**config.mk**
```make
export PLATFORM = ihp-sg13g2
export DESIGN_NAME = mmio_result_port
export DESIGN_NICKNAME = d
export VERILOG_FILES = /design/src/rtl/mmio_pkg.sv /design/src/rtl/mmio_addr_decode.sv /design/src/rtl/mmio_result_port.sv
export SDC_FILE = /design/constraint.sdc
export NUM_CORES = 1
export LEC_CHECK = 0
export BUFFER_PORTS_ARGS = -buffer_cell sg13g2_buf_4
export CAP_MARGIN = 20
export CORE_MARGIN = 25
export CORE_UTILIZATION = 35
export CTS_BUF_LIST = sg13g2_buf_8
export DETAILED_ROUTE_END_ITERATION = 8
export GPL_ROUTABILITY_DRIVEN = 1
export PLACE_DENSITY_LB_ADDON = 0.2
export SLEW_MARGIN = 10
export SYNTH_ARGS = -nofsm -noshare
export SYNTH_HDL_FRONTEND = slang
export SYNTH_SLANG_ARGS = --single-unit
export TNS_END_PERCENT = 20
```
**constraint.sdc**
```tcl
create_clock -name clk -period 2 [get_ports clk]
set_clock_uncertainty 0.1 [all_clocks]
set_input_delay 0.4 -clock clk [delete_from_list [all_inputs] [get_ports clk]]
set_output_delay 0.4 -clock clk [all_outputs]
set_load 0.005 [all_outputs]
```
**src/rtl/mmio_pkg.sv**
```systemverilog
// Shared types and default address map for the MMIO result port.
// The status encoding is also the value software reads from the status word.
package mmio_pkg;

   localparam int unsigned ADDR_W = 32;
   localparam int unsigned DATA_W = 32;
   localparam int unsigned CNT_W  = 16;

   typedef enum logic [1:0] {
      ST_RUN     = 2'd0,
      ST_PASS    = 2'd1,
      ST_FAIL    = 2'd2,
      ST_TIMEOUT = 2'd3
   } status_e;

   localparam logic [ADDR_W-1:0] MMIO_SCRATCH  = 32'd96;
   localparam logic [ADDR_W-1:0] MMIO_RESULT   = 32'd100;
   localparam logic [ADDR_W-1:0] MMIO_STATUS   = 32'd104;
   localparam logic [ADDR_W-1:0] MMIO_CYCLE    = 32'd108;
   localparam logic [DATA_W-1:0] MMIO_EXPECTED = 32'd7;
   localparam int unsigned       MMIO_TIMEOUT  = 4096;

endpackage

```
**src/rtl/mmio_addr_decode.sv**
```systemverilog
// Full-width address decoder for the four MMIO words.
// It also flags stores that are not word-aligned.
module mmio_addr_decode
   import mmio_pkg::*;
#(
   parameter logic [ADDR_W-1:0] SCRATCH_ADDR = MMIO_SCRATCH,
   parameter logic [ADDR_W-1:0] RESULT_ADDR  = MMIO_RESULT,
   parameter logic [ADDR_W-1:0] STATUS_ADDR  = MMIO_STATUS,
   parameter logic [ADDR_W-1:0] CYCLE_ADDR   = MMIO_CYCLE
) (
   input  logic [ADDR_W-1:0] data_memory_addr,
   output logic              is_scratch,
   output logic              is_result,
   output logic              is_status,
   output logic              is_cycle,
   output logic              misaligned
);

   assign is_scratch = (data_memory_addr == SCRATCH_ADDR);
   assign is_result  = (data_memory_addr == RESULT_ADDR);
   assign is_status  = (data_memory_addr == STATUS_ADDR);
   assign is_cycle   = (data_memory_addr == CYCLE_ADDR);
   assign misaligned = (data_memory_addr[1:0] != 2'b00);

endmodule

```
**src/rtl/mmio_result_port.sv**
```systemverilog
// Memory-mapped run verdict: watches CPU stores, decides PASS/FAIL/TIMEOUT,
// and offers a zero-latency read-back of scratch, result, status and cycle count.
module mmio_result_port
   import mmio_pkg::*;
#(
   parameter logic [ADDR_W-1:0] SCRATCH_ADDR   = MMIO_SCRATCH,
   parameter logic [ADDR_W-1:0] RESULT_ADDR    = MMIO_RESULT,
   parameter logic [ADDR_W-1:0] STATUS_ADDR    = MMIO_STATUS,
   parameter logic [ADDR_W-1:0] CYCLE_ADDR     = MMIO_CYCLE,
   parameter logic [DATA_W-1:0] EXPECTED       = MMIO_EXPECTED,
   parameter int unsigned       TIMEOUT_CYCLES = MMIO_TIMEOUT
) (
   input  logic              clk,
   input  logic              reset,
   input  logic              mem_write,
   input  logic [ADDR_W-1:0] data_memory_addr,
   input  logic [DATA_W-1:0] write_data,
   output logic [DATA_W-1:0] read_data,
   output logic              hit,
   output logic              done,
   output logic              pass,
   output logic              fail,
   output logic [1:0]        status,
   output logic [ADDR_W-1:0] fail_addr,
   output logic [DATA_W-1:0] fail_data,
   output logic [31:0]       cycle_count,
   output logic [CNT_W-1:0]  store_count
);

   localparam logic [31:0] LAST_RUN_CYCLE = 32'(TIMEOUT_CYCLES - 1);

   logic is_scratch, is_result, is_status, is_cycle, misaligned;

   status_e           state_q, state_d;
   logic [DATA_W-1:0] scratch_q, scratch_d;
   logic [DATA_W-1:0] result_q, result_d;
   logic [ADDR_W-1:0] fail_addr_q, fail_addr_d;
   logic [DATA_W-1:0] fail_data_q, fail_data_d;
   logic [31:0]       cycle_count_q, cycle_count_d;
   logic [CNT_W-1:0]  store_count_q, store_count_d;
   logic              done_q, done_d;
   logic              pass_q, pass_d;
   logic              fail_q, fail_d;

   mmio_addr_decode #(
      .SCRATCH_ADDR (SCRATCH_ADDR),
      .RESULT_ADDR  (RESULT_ADDR),
      .STATUS_ADDR  (STATUS_ADDR),
      .CYCLE_ADDR   (CYCLE_ADDR)
   ) u_decode (
      .data_memory_addr (data_memory_addr),
      .is_scratch       (is_scratch),
      .is_result        (is_result),
      .is_status        (is_status),
      .is_cycle         (is_cycle),
      .misaligned       (misaligned)
   );

   // Verdict FSM and counters; terminal states hold everything frozen.
   always_comb begin
      state_d       = state_q;
      scratch_d     = scratch_q;
      result_d      = result_q;
      fail_addr_d   = fail_addr_q;
      fail_data_d   = fail_data_q;
      cycle_count_d = cycle_count_q;
      store_count_d = store_count_q;

      if (state_q == ST_RUN) begin
         cycle_count_d = cycle_count_q + 32'd1;
         if (mem_write) begin
            if (store_count_q != {CNT_W{1'b1}}) begin
               store_count_d = store_count_q + CNT_W'(1);
            end
            if (misaligned) begin
               state_d     = ST_FAIL;
               fail_addr_d = data_memory_addr;
               fail_data_d = write_data;
            end else if (is_result) begin
               result_d = write_data;
               if (write_data == EXPECTED) begin
                  state_d = ST_PASS;
               end else begin
                  state_d     = ST_FAIL;
                  fail_addr_d = data_memory_addr;
                  fail_data_d = write_data;
               end
            end else if (is_scratch) begin
               scratch_d = write_data;
            end else begin
               state_d     = ST_FAIL;
               fail_addr_d = data_memory_addr;
               fail_data_d = write_data;
            end
         end else if (cycle_count_q == LAST_RUN_CYCLE) begin
            state_d = ST_TIMEOUT;
         end
      end

      done_d = (state_d != ST_RUN);
      pass_d = (state_d == ST_PASS);
      fail_d = (state_d == ST_FAIL) || (state_d == ST_TIMEOUT);
   end

   always_ff @(posedge clk) begin
      if (reset) begin
         state_q       <= ST_RUN;
         scratch_q     <= '0;
         result_q      <= '0;
         fail_addr_q   <= '0;
         fail_data_q   <= '0;
         cycle_count_q <= '0;
         store_count_q <= '0;
         done_q        <= 1'b0;
         pass_q        <= 1'b0;
         fail_q        <= 1'b0;
      end else begin
         state_q       <= state_d;
         scratch_q     <= scratch_d;
         result_q      <= result_d;
         fail_addr_q   <= fail_addr_d;
         fail_data_q   <= fail_data_d;
         cycle_count_q <= cycle_count_d;
         store_count_q <= store_count_d;
         done_q        <= done_d;
         pass_q        <= pass_d;
         fail_q        <= fail_d;
      end
   end

   // Read mux is purely combinational so a single-cycle load sees it in time.
   always_comb begin
      read_data = '0;
      if (is_scratch) begin
         read_data = scratch_q;
      end else if (is_result) begin
         read_data = result_q;
      end else if (is_status) begin
         read_data = {30'b0, state_q};
      end else if (is_cycle) begin
         read_data = cycle_count_q;
      end
   end

   assign hit         = is_scratch | is_result | is_status | is_cycle;
   assign done        = done_q;
   assign pass        = pass_q;
   assign fail        = fail_q;
   assign status      = state_q;
   assign fail_addr   = fail_addr_q;
   assign fail_data   = fail_data_q;
   assign cycle_count = cycle_count_q;
   assign store_count = store_count_q;

endmodule

```
==> results_dict.tcl, run 1 <==
set metrics [dict create \
    outcome "finished, violations left" \
    violations "fanout limit, setup timing" \
    vias 7536 \
    fin_ws_ns -0.00791 \
    setup-violations-final 7 \
    p_comb_share_pct 7.4 \
    dieArea_um2 71200 \
    cp.arrival_ns 1.51 \
    cts_buffers 49 \
    maxSlewHeadroom_pct 88.4 \
    synthTopCellsByArea "dfrbpq_1 54%, mux2_1 10%, nand2_1 5.2%" \
    hold_class "in2reg" \
    pwr-share-clk_pct 33.9 \
    drtIter0Drc 366 \
    core.rowCount 56 \
    ant_nets 0 \
    hold_start "reset" \
    register_area_um2 8820 \
    multi_input_area_um2 7030 \
    syn_area_per_cell_um2 18.1 \
    tightest_slew_ns 0.291 \
    hold_end "store_count[15]" \
    core_area_um2 45700 \
    synthFlopType "dfrbpq_1" \
    r2r-start "cycle_count[7]" \
    seq_power_share_pct 58.7 \
    synth-seq-cells 180 \
    fillers 2683 \
    required_ns 1.50 \
    clk_pin_slew_ns 0.03 \
    io_pins 217 \
    use_metal3_pct 13.3 \
    vias_per_cell 5.27 \
    r2r_slack_ns 0.28 \
    htreeDepth 5 \
    cts_max_path_buffers 3 \
    dp_hpwl_um 33600 \
    initial_core_util_pct 36.0 \
    r2r.worst_path.cells 7 \
    holdBufCountCts 0 \
    power_mw 8.59 \
    fmax_mhz 498 \
    rr_endpoint "cycle_count[26]" \
    finalCriticalPeriod_ns 2.01 \
    layout.nets 1486 \
    synth_area_leader_cell "dfrbpq_1" \
    syn-cell-area_um2 16500 \
    end_kind "output pin" \
    grt_usage_pct 7.57 \
    ys_seq_area_share_pct 53.6 \
    yosysUniqueCellTypes 34 \
    synth_top_area_share_pct 53.6 \
    yosysWarnings 1 \
    portBuffers 216 \
    die_h_um 267 \
    routed_wl_um 41400 \
    p_switching_mw 1.41 \
    worstSetupPathType "in2out" \
    syn2layout_area_growth_pct 41.6 \
    cp_top_family "simple AND/OR/NAND/NOR gates" \
    overflow 0 \
    grtUsagemetal2_pct 17.3 \
    drv_fanout 1 \
    finalCritPeriodShare_pct 100 \
    grt.busiest_layer "Metal2" \
    p_int_mw 7.17 \
    switching_share_pct 16.5 \
    synth_cells 909 \
    cellPowerDensity_nw_per_um2 368 \
    place.gp.congestion 0.569 \
    grt_pass1_wl_um 61100 \
    hold_viol_final 0 \
    worstSkewPairLatency_ns 0.31 \
    cts_tree "done" \
    cpPeakStageDelay_ns 0.25 \
    min_path_cells 2 \
    drc 0 \
    drive_above_1_share_pct 25.1 \
    final_max_slew_viol_count 0 \
    slowest_stage "or4_1" \
    critPathBufInv 5 \
    grt_max_degree 17 \
    tap_cells 0 \
    path_max_fanout 7 \
    leakage_nw 1550 \
    antenna_found_initial 0 \
    clock-sinks 180 \
    use_metal4_pct 0 \
    drt_first_pass_iters 4 \
    first_global_vias 8091 \
    crit_chain "buf_4 > or4_1 > nor4_2 > nand4_1 > buf_4 > buf_16 > buf_8 > nor2_2 > buf_8" \
    clockRootBuffer "buf_8" \
    maxCapViolCount 0 \
    utilization_pct 51.0 \
    rsz0062_at_grt "true" \
    vdd_ir_drop_max_v 0.0165 \
    n_antenna_cell 0 \
    wl_per_cell_um 28.9 \
    start_kind "input pin" \
    die_w_um 267 \
]
state kept, by name, indices dropped and copies added (netlist names):
name	flops
fail_data	32
scratch_q	32
fail_addr	32
store_count	16
pass	1
cycle_count	32
status	2
result_q	32
done	1
placed cells by master, fill, tap and decap left out, drive strengths merged, types with 19 or more instances in the layout:
cell	Yosys	final
buf	71	400
and2	74	74
xor2	24	24
tiehi	1	180
nand4	19	19
nor4	21	21
mux2	94	94
inv	10	22
a21oi	71	71
nand2b	36	36
nand2	117	117
nor2	87	87
dfrbpq	180	180
a22oi	31	31
metal layers:
layer | up-vias | routed length [µm]
Metal2 | 3360 | 20900
Metal3 | 74 | 20000
Metal5 | - | 39
Metal1 | 4099 | -
Metal4 | 3 | 417
Yosys cell counts, drive strengths merged (6+ instances only):
master  number
nand3       15
nor2        87
a22oi       31
nand2      117
nor4        21
dfrbpq     180
buf         71
a21oi       71
nand2b      36
nand4       19
xor2        24
mux2        94
and2        74
xnor2       17
and3         6
nor3         9
inv         10
and4         7
logic make-up (layout without fill, tap and decap cells):
kind of cell    count (synthesis)  after routing  synth area share (%)
compound gates                108            108                  6.31
mux                            96             96                  10.8
other cells                     1            180                0.0441
simple gates                  402            402                  21.1
buf+inv                        81            422                  4.56
flops                         180            180                  53.6
xor+xnor                       41             41                  3.62
per-stage QoR:
| stage | hold slack, ns | setup WS [ns] | area, µm² | setup TNS (ns) | instances |
|---|---|---|---|---|---|
| 2_1_floorplan | 0.175 | 0.217 | 17800 | 0 | 1088 |
| 3_3_place_gp | 0.184 | -0.143 | 21600 | -14.08 | 1364 |
| 3_5_place_dp | 0.189 | -0.222 | 21600 | -17.52 | 1365 |
| 4_1_cts | 0.125 | -0.0530 | 23100 | -1.07 | 1428 |
| 5_1_grt | 0.114 | -0.120 | 23300 | -3.15 | 1429 |
| 6_report | 0.149 | -0.00791 | 23300 | -0.0262 | 1429 |
area by class of cell:
type	count	share of cell area, %
Clock buffer	49	4.96
Clock inverter	12	0.280
Inverter	10	0.257
Multi-Input combinational cell	647	30.2
Sequential cell	180	37.8
Tie cell	180	5.60
Timing Repair Buffer	351	20.9
repair_timing:
action / 4_1_cts / 5_1_grt
gates resized for setup: 48 / 22
pin swaps: 6 / 4
endpoints found under the setup margin: 33 / 33
setup buffers: 2 / 1
power by group through the flow:
stage	sequential [mW]	combinational, mW	clock, mW
after global routing	5.05	0.692	3.12
after CTS	5.05	0.637	2.96
after global placement	5.09	0.631	0
final	5.04	0.635	2.91
after detailed placement	5.09	0.634	0
after floorplan	5.07	0.315	0
how the worst max path moves through the flow:
stage	slack, ns	endpoint	cells after the start	startpoint
6_report	-0.008	read_data[17]	9	data_memory_addr[18]
5_1_grt	-0.12	read_data[11]	10	data_memory_addr[14]
4_1_cts	-0.05	read_data[2]	10	data_memory_addr[14]
3_5_place_dp	-0.22	read_data[7]	10	data_memory_addr[14]
3_3_place_gp	-0.14	scratch_q[1]	12	data_memory_addr[14]
2_1_floorplan	0.22	fail_addr[24]	9	data_memory_addr[14]
Power figures use the tool's default switching activity.
==> run 2, diff against run 1 <==
--- a/config.mk
+++ b/config.mk
@@ -7,7 +7,7 @@
 export LEC_CHECK = 0
 export BUFFER_PORTS_ARGS = -buffer_cell sg13g2_buf_4
 export CAP_MARGIN = 20
-export CORE_MARGIN = 25
+export CORE_MARGIN = 20
 export CORE_UTILIZATION = 35
 export CTS_BUF_LIST = sg13g2_buf_8
 export DETAILED_ROUTE_END_ITERATION = 8
==> run 2 against run 1 <==
Compared with the run above: the run still ends with fanout limit, setup timing unresolved; clock power barely moved; non-clock buffer count is 6 higher; via count shrank 1.3%; highest routed layer is now Metal4.
==> results_dict.tcl, run 2 (same netlist as run 1, synthesis figures left out) <==
set metrics [dict create \
    outcome "finished, violations left" \
    violations "fanout limit, setup timing" \
    cts_tree "done" \
    grt_max_degree 17 \
    hold_ws_ns 0.159 \
    dieArea_um2 66000 \
    vias_per_cell 5.18 \
    grt_pass1_wl_um 60300 \
    initial_core_util_pct 35.9 \
    layout.nets 1492 \
    cellPowerDensity_nw_per_um2 368 \
    htreeDepth 5 \
    n_antenna_cell 0 \
    syn2layout_area_growth_pct 41.6 \
    switching_share_pct 16.4 \
    cts_max_path_buffers 3 \
    routed_wl_um 40400 \
    die_h_um 257 \
    maxCapViolCount 0 \
    pwr-share-clk_pct 33.8 \
    clockRootBuffer "buf_8" \
    seq_power_share_pct 58.8 \
    overflow 0 \
    drive_above_1_share_pct 25.0 \
    antenna_found_initial 0 \
    required_ns 1.50 \
    wl_per_cell_um 28.2 \
    p_int_mw 7.18 \
    worstSkewPairLatency_ns 0.31 \
    start_kind "input pin" \
    layout_common_cells "216 x buf_4, 180 x dfrbpq_1, 180 x tiehi" \
    drc 0 \
    leakage_nw 1560 \
    maxSlewHeadroom_pct 86.9 \
    slowest_stage "or4_1" \
    ant_nets 0 \
    grt_usage_pct 8.12 \
    crit_chain "buf_4 > or4_1 > nor4_2 > nand4_1 > buf_4 > buf_8 > buf_16 > nor2_1 > buf_4" \
    place.gp.congestion 0.577 \
    hold_viol_final 0 \
    drtIter0Drc 309 \
    setup-violations-final 2 \
    end_kind "output pin" \
    vias 7438 \
    p_switching_mw 1.41 \
    p_comb_share_pct 7.5 \
    drt_first_pass_iters 5 \
    finalCritPeriodShare_pct 100 \
    dp_hpwl_um 32600 \
    fmax_mhz 499 \
    cts_buffers 49 \
    fillers 2647 \
    place_ws_ns -0.436 \
    worstSetupPathType "in2out" \
    cp.arrival_ns 1.50 \
    rsz0062_at_grt "true" \
    die_w_um 257 \
    clk_pin_slew_ns 0.03 \
    final_max_slew_viol_count 0 \
    final_common_cell "buf_4" \
    io_pins 217 \
    hold_class "in2reg" \
    cpPeakStageDelay_ns 0.22 \
    fin_ws_ns -0.00292 \
    tightest_slew_ns 0.327 \
    drv_fanout 1 \
    tap_cells 0 \
    cpMostUsedCell "buf_4" \
    path_max_fanout 8 \
    core_area_um2 45800 \
    first_global_vias 8126 \
    finalCriticalPeriod_ns 2.00 \
    vdd_ir_drop_max_v 0.00955 \
    portBuffers 216 \
    clock-sinks 180 \
    core.rowCount 56 \
]
==> run 2: area by class of cell <==
class                   count  area [µm²]  area share, %
repair buffers            357        4880           20.9
clock inverters            12        65.3          0.280
inverters                  10        59.9          0.257
tie cells                 180        1310           5.60
flip-flops and latches    180        8820           37.8
clock buffers              49        1160           4.96
multi-input cells         647        7030           30.1
==> run 2: worst paths after layout <==
check	start	to	slack, ns	cells after the start
setup / recovery	data_memory_addr[15]	read_data[8]	-0.003	9
hold / removal	reset	result_q[0]	0.16	2
setup reg to reg	status[1]	fail_addr[20]	0.18	9
hold reg to reg	result_q[30]	result_q[30]	0.20	2
==> run 2: metrics by stage <==
stage | power (mW) | cell area, µm² | utilization (%) | setup TNS [ns] | std cells
6_report | 8.59 | 23300 | 50.9 | -0.00469 | 1435
5_1_grt | 8.88 | 23300 | 50.9 | -2.37 | 1435
4_1_cts | 8.66 | 23000 | 50.2 | -0.361 | 1430
3_5_place_dp | 5.73 | 21700 | 47.4 | -30.69 | 1368
3_3_place_gp | 5.73 | 21700 | 47.3 | -23.26 | 1364
2_1_floorplan | 5.39 | 17800 | - | 0 | 1088
==> run 2: repair_timing <==
action                     in CTS  in global routing
setup endpoints to repair      56                 52
setup buffers                   1                  5
gates resized for setup        15                 40
cloned                          0                  0
hold buffers                    0                  0
pin swaps                       0                 11
==> run 2: worst max-delay path, delay by kind of cell <==
family | cells | cell delay [ns]
AND/OR/NAND/NOR | 4 | 0.62
buffers and inverters | 5 | 0.47
==> run 2: routing by layer <==
metal | part of all wire, % | track usage, % | routed length (µm) | vias up
Metal5 | 0 | 0 | 0 | -
Metal4 | 1.6 | 0.0662 | 643 | 0
Metal3 | 47 | 14.0 | 19100 | 78
Metal2 | 51 | 19.0 | 20700 | 3257
Metal1 | - | - | - | 4103
==> run 2: power groups by stage <==
| stage | Sequential (mW) | Clock, mW | Combinational [mW] |
|---|---|---|---|
| after floorplan | 5.07 | 0 | 0.315 |
| after global placement | 5.09 | 0 | 0.635 |
| after detailed placement | 5.09 | 0 | 0.640 |
| after CTS | 5.05 | 2.97 | 0.644 |
| after global routing | 5.06 | 3.12 | 0.703 |
| final | 5.05 | 2.90 | 0.642 |
==> run 3, diff against run 2 <==
--- a/config.mk
+++ b/config.mk
@@ -13,6 +13,7 @@
 export DETAILED_ROUTE_END_ITERATION = 8
 export GPL_ROUTABILITY_DRIVEN = 1
 export PLACE_DENSITY_LB_ADDON = 0.2
+export REMOVE_ABC_BUFFERS = 1
 export SLEW_MARGIN = 10
 export SYNTH_ARGS = -nofsm -noshare
 export SYNTH_HDL_FRONTEND = slang
==> run 3 against run 2 <==
Compared with the run above: the run still ends with fanout limit, setup timing unresolved; sequential cell count unchanged; clock-buffer cell count unchanged; core utilization up 0.091 points; worst setup slack worse by 0.017 ns; first-iteration DRC count down 17%; sequential power about the same; critical path type unchanged; highest routed layer unchanged.
==> results_dict.tcl, run 3 (same netlist as run 1, synthesis figures left out) <==
set metrics [dict create \
    outcome "finished, violations left" \
    violations "fanout limit, setup timing" \
    htreeDepth 5 \
    cts_max_path_buffers 3 \
    r2r-start "cycle_count[5]" \
    tap_cells 0 \
    place_ws_ns -0.207 \
    start_kind "input pin" \
    p_int_mw 7.18 \
    seq_power_share_pct 58.7 \
    antenna_found_initial 0 \
    cp.arrival_ns 1.52 \
    utilization_pct 51.0 \
    drc 0 \
    final_max_slew_viol_count 0 \
    cts_buffers 49 \
    vias 7465 \
    maxCapViolCount 0 \
    min_path_cells 3 \
    clk_pin_slew_ns 0.03 \
    drive_above_1_share_pct 24.4 \
    p_switching_mw 1.40 \
    fillers 2647 \
    worstSetupPathType "in2out" \
    hold_start "write_data[23]" \
    vdd_ir_drop_max_v 0.00721 \
    holdBufCountCts 0 \
    overflow 0 \
    core.rowCount 56 \
    portBuffers 216 \
    path_max_fanout 8 \
    ant_nets 0 \
    worstSkewPairLatency_ns 0.31 \
    maxSlewHeadroom_pct 86.7 \
    r2r.worst_path.cells 6 \
    cellPowerDensity_nw_per_um2 368 \
    grt_pass1_wl_um 59500 \
    clock-sinks 180 \
    core_area_um2 45800 \
    multi_input_area_um2 7000 \
    end_kind "output pin" \
    register_area_um2 8820 \
    p_comb_share_pct 7.5 \
    rr_endpoint "cycle_count[31]" \
    io_pins 217 \
    clockRootBuffer "buf_8" \
    switching_share_pct 16.4 \
    cts_tree "done" \
    grt_usage_pct 8.02 \
    required_ns 1.50 \
    place.gp.congestion 0.566 \
    wl_per_cell_um 27.6 \
    finalCriticalPeriod_ns 2.02 \
    die_h_um 257 \
    fmax_mhz 495 \
    final_common_cell "buf_4" \
    drtIter0Drc 255 \
    hold_viol_final 0 \
    leakage_nw 1560 \
    finalCritPeriodShare_pct 101 \
    grt_max_degree 17 \
    dieArea_um2 66000 \
    vias_per_cell 5.17 \
    routed_wl_um 39900 \
    layout.nets 1501 \
    rsz0062_at_grt "true" \
    first_global_vias 8027 \
    drt_first_pass_iters 4 \
    setup-violations-final 11 \
    syn2layout_area_growth_pct 41.9 \
    die_w_um 257 \
    hold_end "result_q[23]" \
    n_antenna_cell 0 \
    tightest_slew_ns 0.334 \
    drv_fanout 1 \
    r2r_slack_ns 0.20 \
    layout_common_cells "213 x buf_4, 180 x dfrbpq_1, 180 x tiehi" \
    pwr-share-clk_pct 33.8 \
    initial_core_util_pct 35.9 \
    hold_class "in2reg" \
    fin_ws_ns -0.0196 \
    dp_hpwl_um 32100 \
]
## run 3: power groups by stage
stage / clock network (mW) / logic, mW / registers [mW]
floorplan: 0 / 0.304 / 5.08
global placement: 0 / 0.645 / 5.08
detailed placement: 0 / 0.646 / 5.08
CTS: 2.95 / 0.652 / 5.04
global route: 3.11 / 0.710 / 5.05
finish: 2.90 / 0.648 / 5.04
## run 3: final cells by class
class | instances | area share [%]
inverter | 10 | 0.256
tie | 180 | 5.59
sequential | 180 | 37.8
clock buffer | 49 | 4.95
clock inverter | 12 | 0.280
multi-input combinational | 647 | 30.0
timing repair buffer | 366 | 21.2
## run 3: worst max path at each step
| stage | start | end | cells after the start |
|---|---|---|---|
| after floorplan | data_memory_addr[14] | scratch_q[0] | 6 |
| after global placement | data_memory_addr[18] | read_data[25] | 10 |
| after detailed placement | data_memory_addr[14] | scratch_q[12] | 11 |
| after CTS | data_memory_addr[18] | read_data[19] | 9 |
| after global routing | data_memory_addr[18] | read_data[16] | 10 |
| final | data_memory_addr[14] | read_data[20] | 9 |
## run 3: routing by layer
metal	vias up	track usage (%)	wire length, µm
Metal4	0	0	464
Metal3	69	13.8	19100
Metal5	-	0	0
Metal2	3284	18.7	20300
Metal1	4112	-	-
## run 3: repair_timing
item,CTS,global route
gates resized for setup,39,12
endpoints found under the setup margin,32,32
setup buffers,1,3
pin swaps,5,8
## run 3: worst max-delay path, cell delays in order
cell	delay (ns)
buf_4	0.06
or4_1	0.22
nor4_2	0.15
nand4_1	0.20
buf_4	0.15
buf_16	0.09
buf_16	0.08
nor2_2	0.07
buf_4	0.10
## run 3: through the flow
step           hold slack, ns  setup TNS [ns]  instances  power (mW)  cell area (µm²)
2_1_floorplan           0.171         -239.90       1017        5.38            17100
3_3_place_gp            0.185          -13.92       1379        5.73            21700
3_5_place_dp            0.187          -19.00       1379        5.73            21700
4_1_cts                 0.153          -0.880       1441        8.64            23200
5_1_grt                 0.146           -2.42       1444        8.86            23400
6_report                0.175          -0.146       1444        8.59            23400
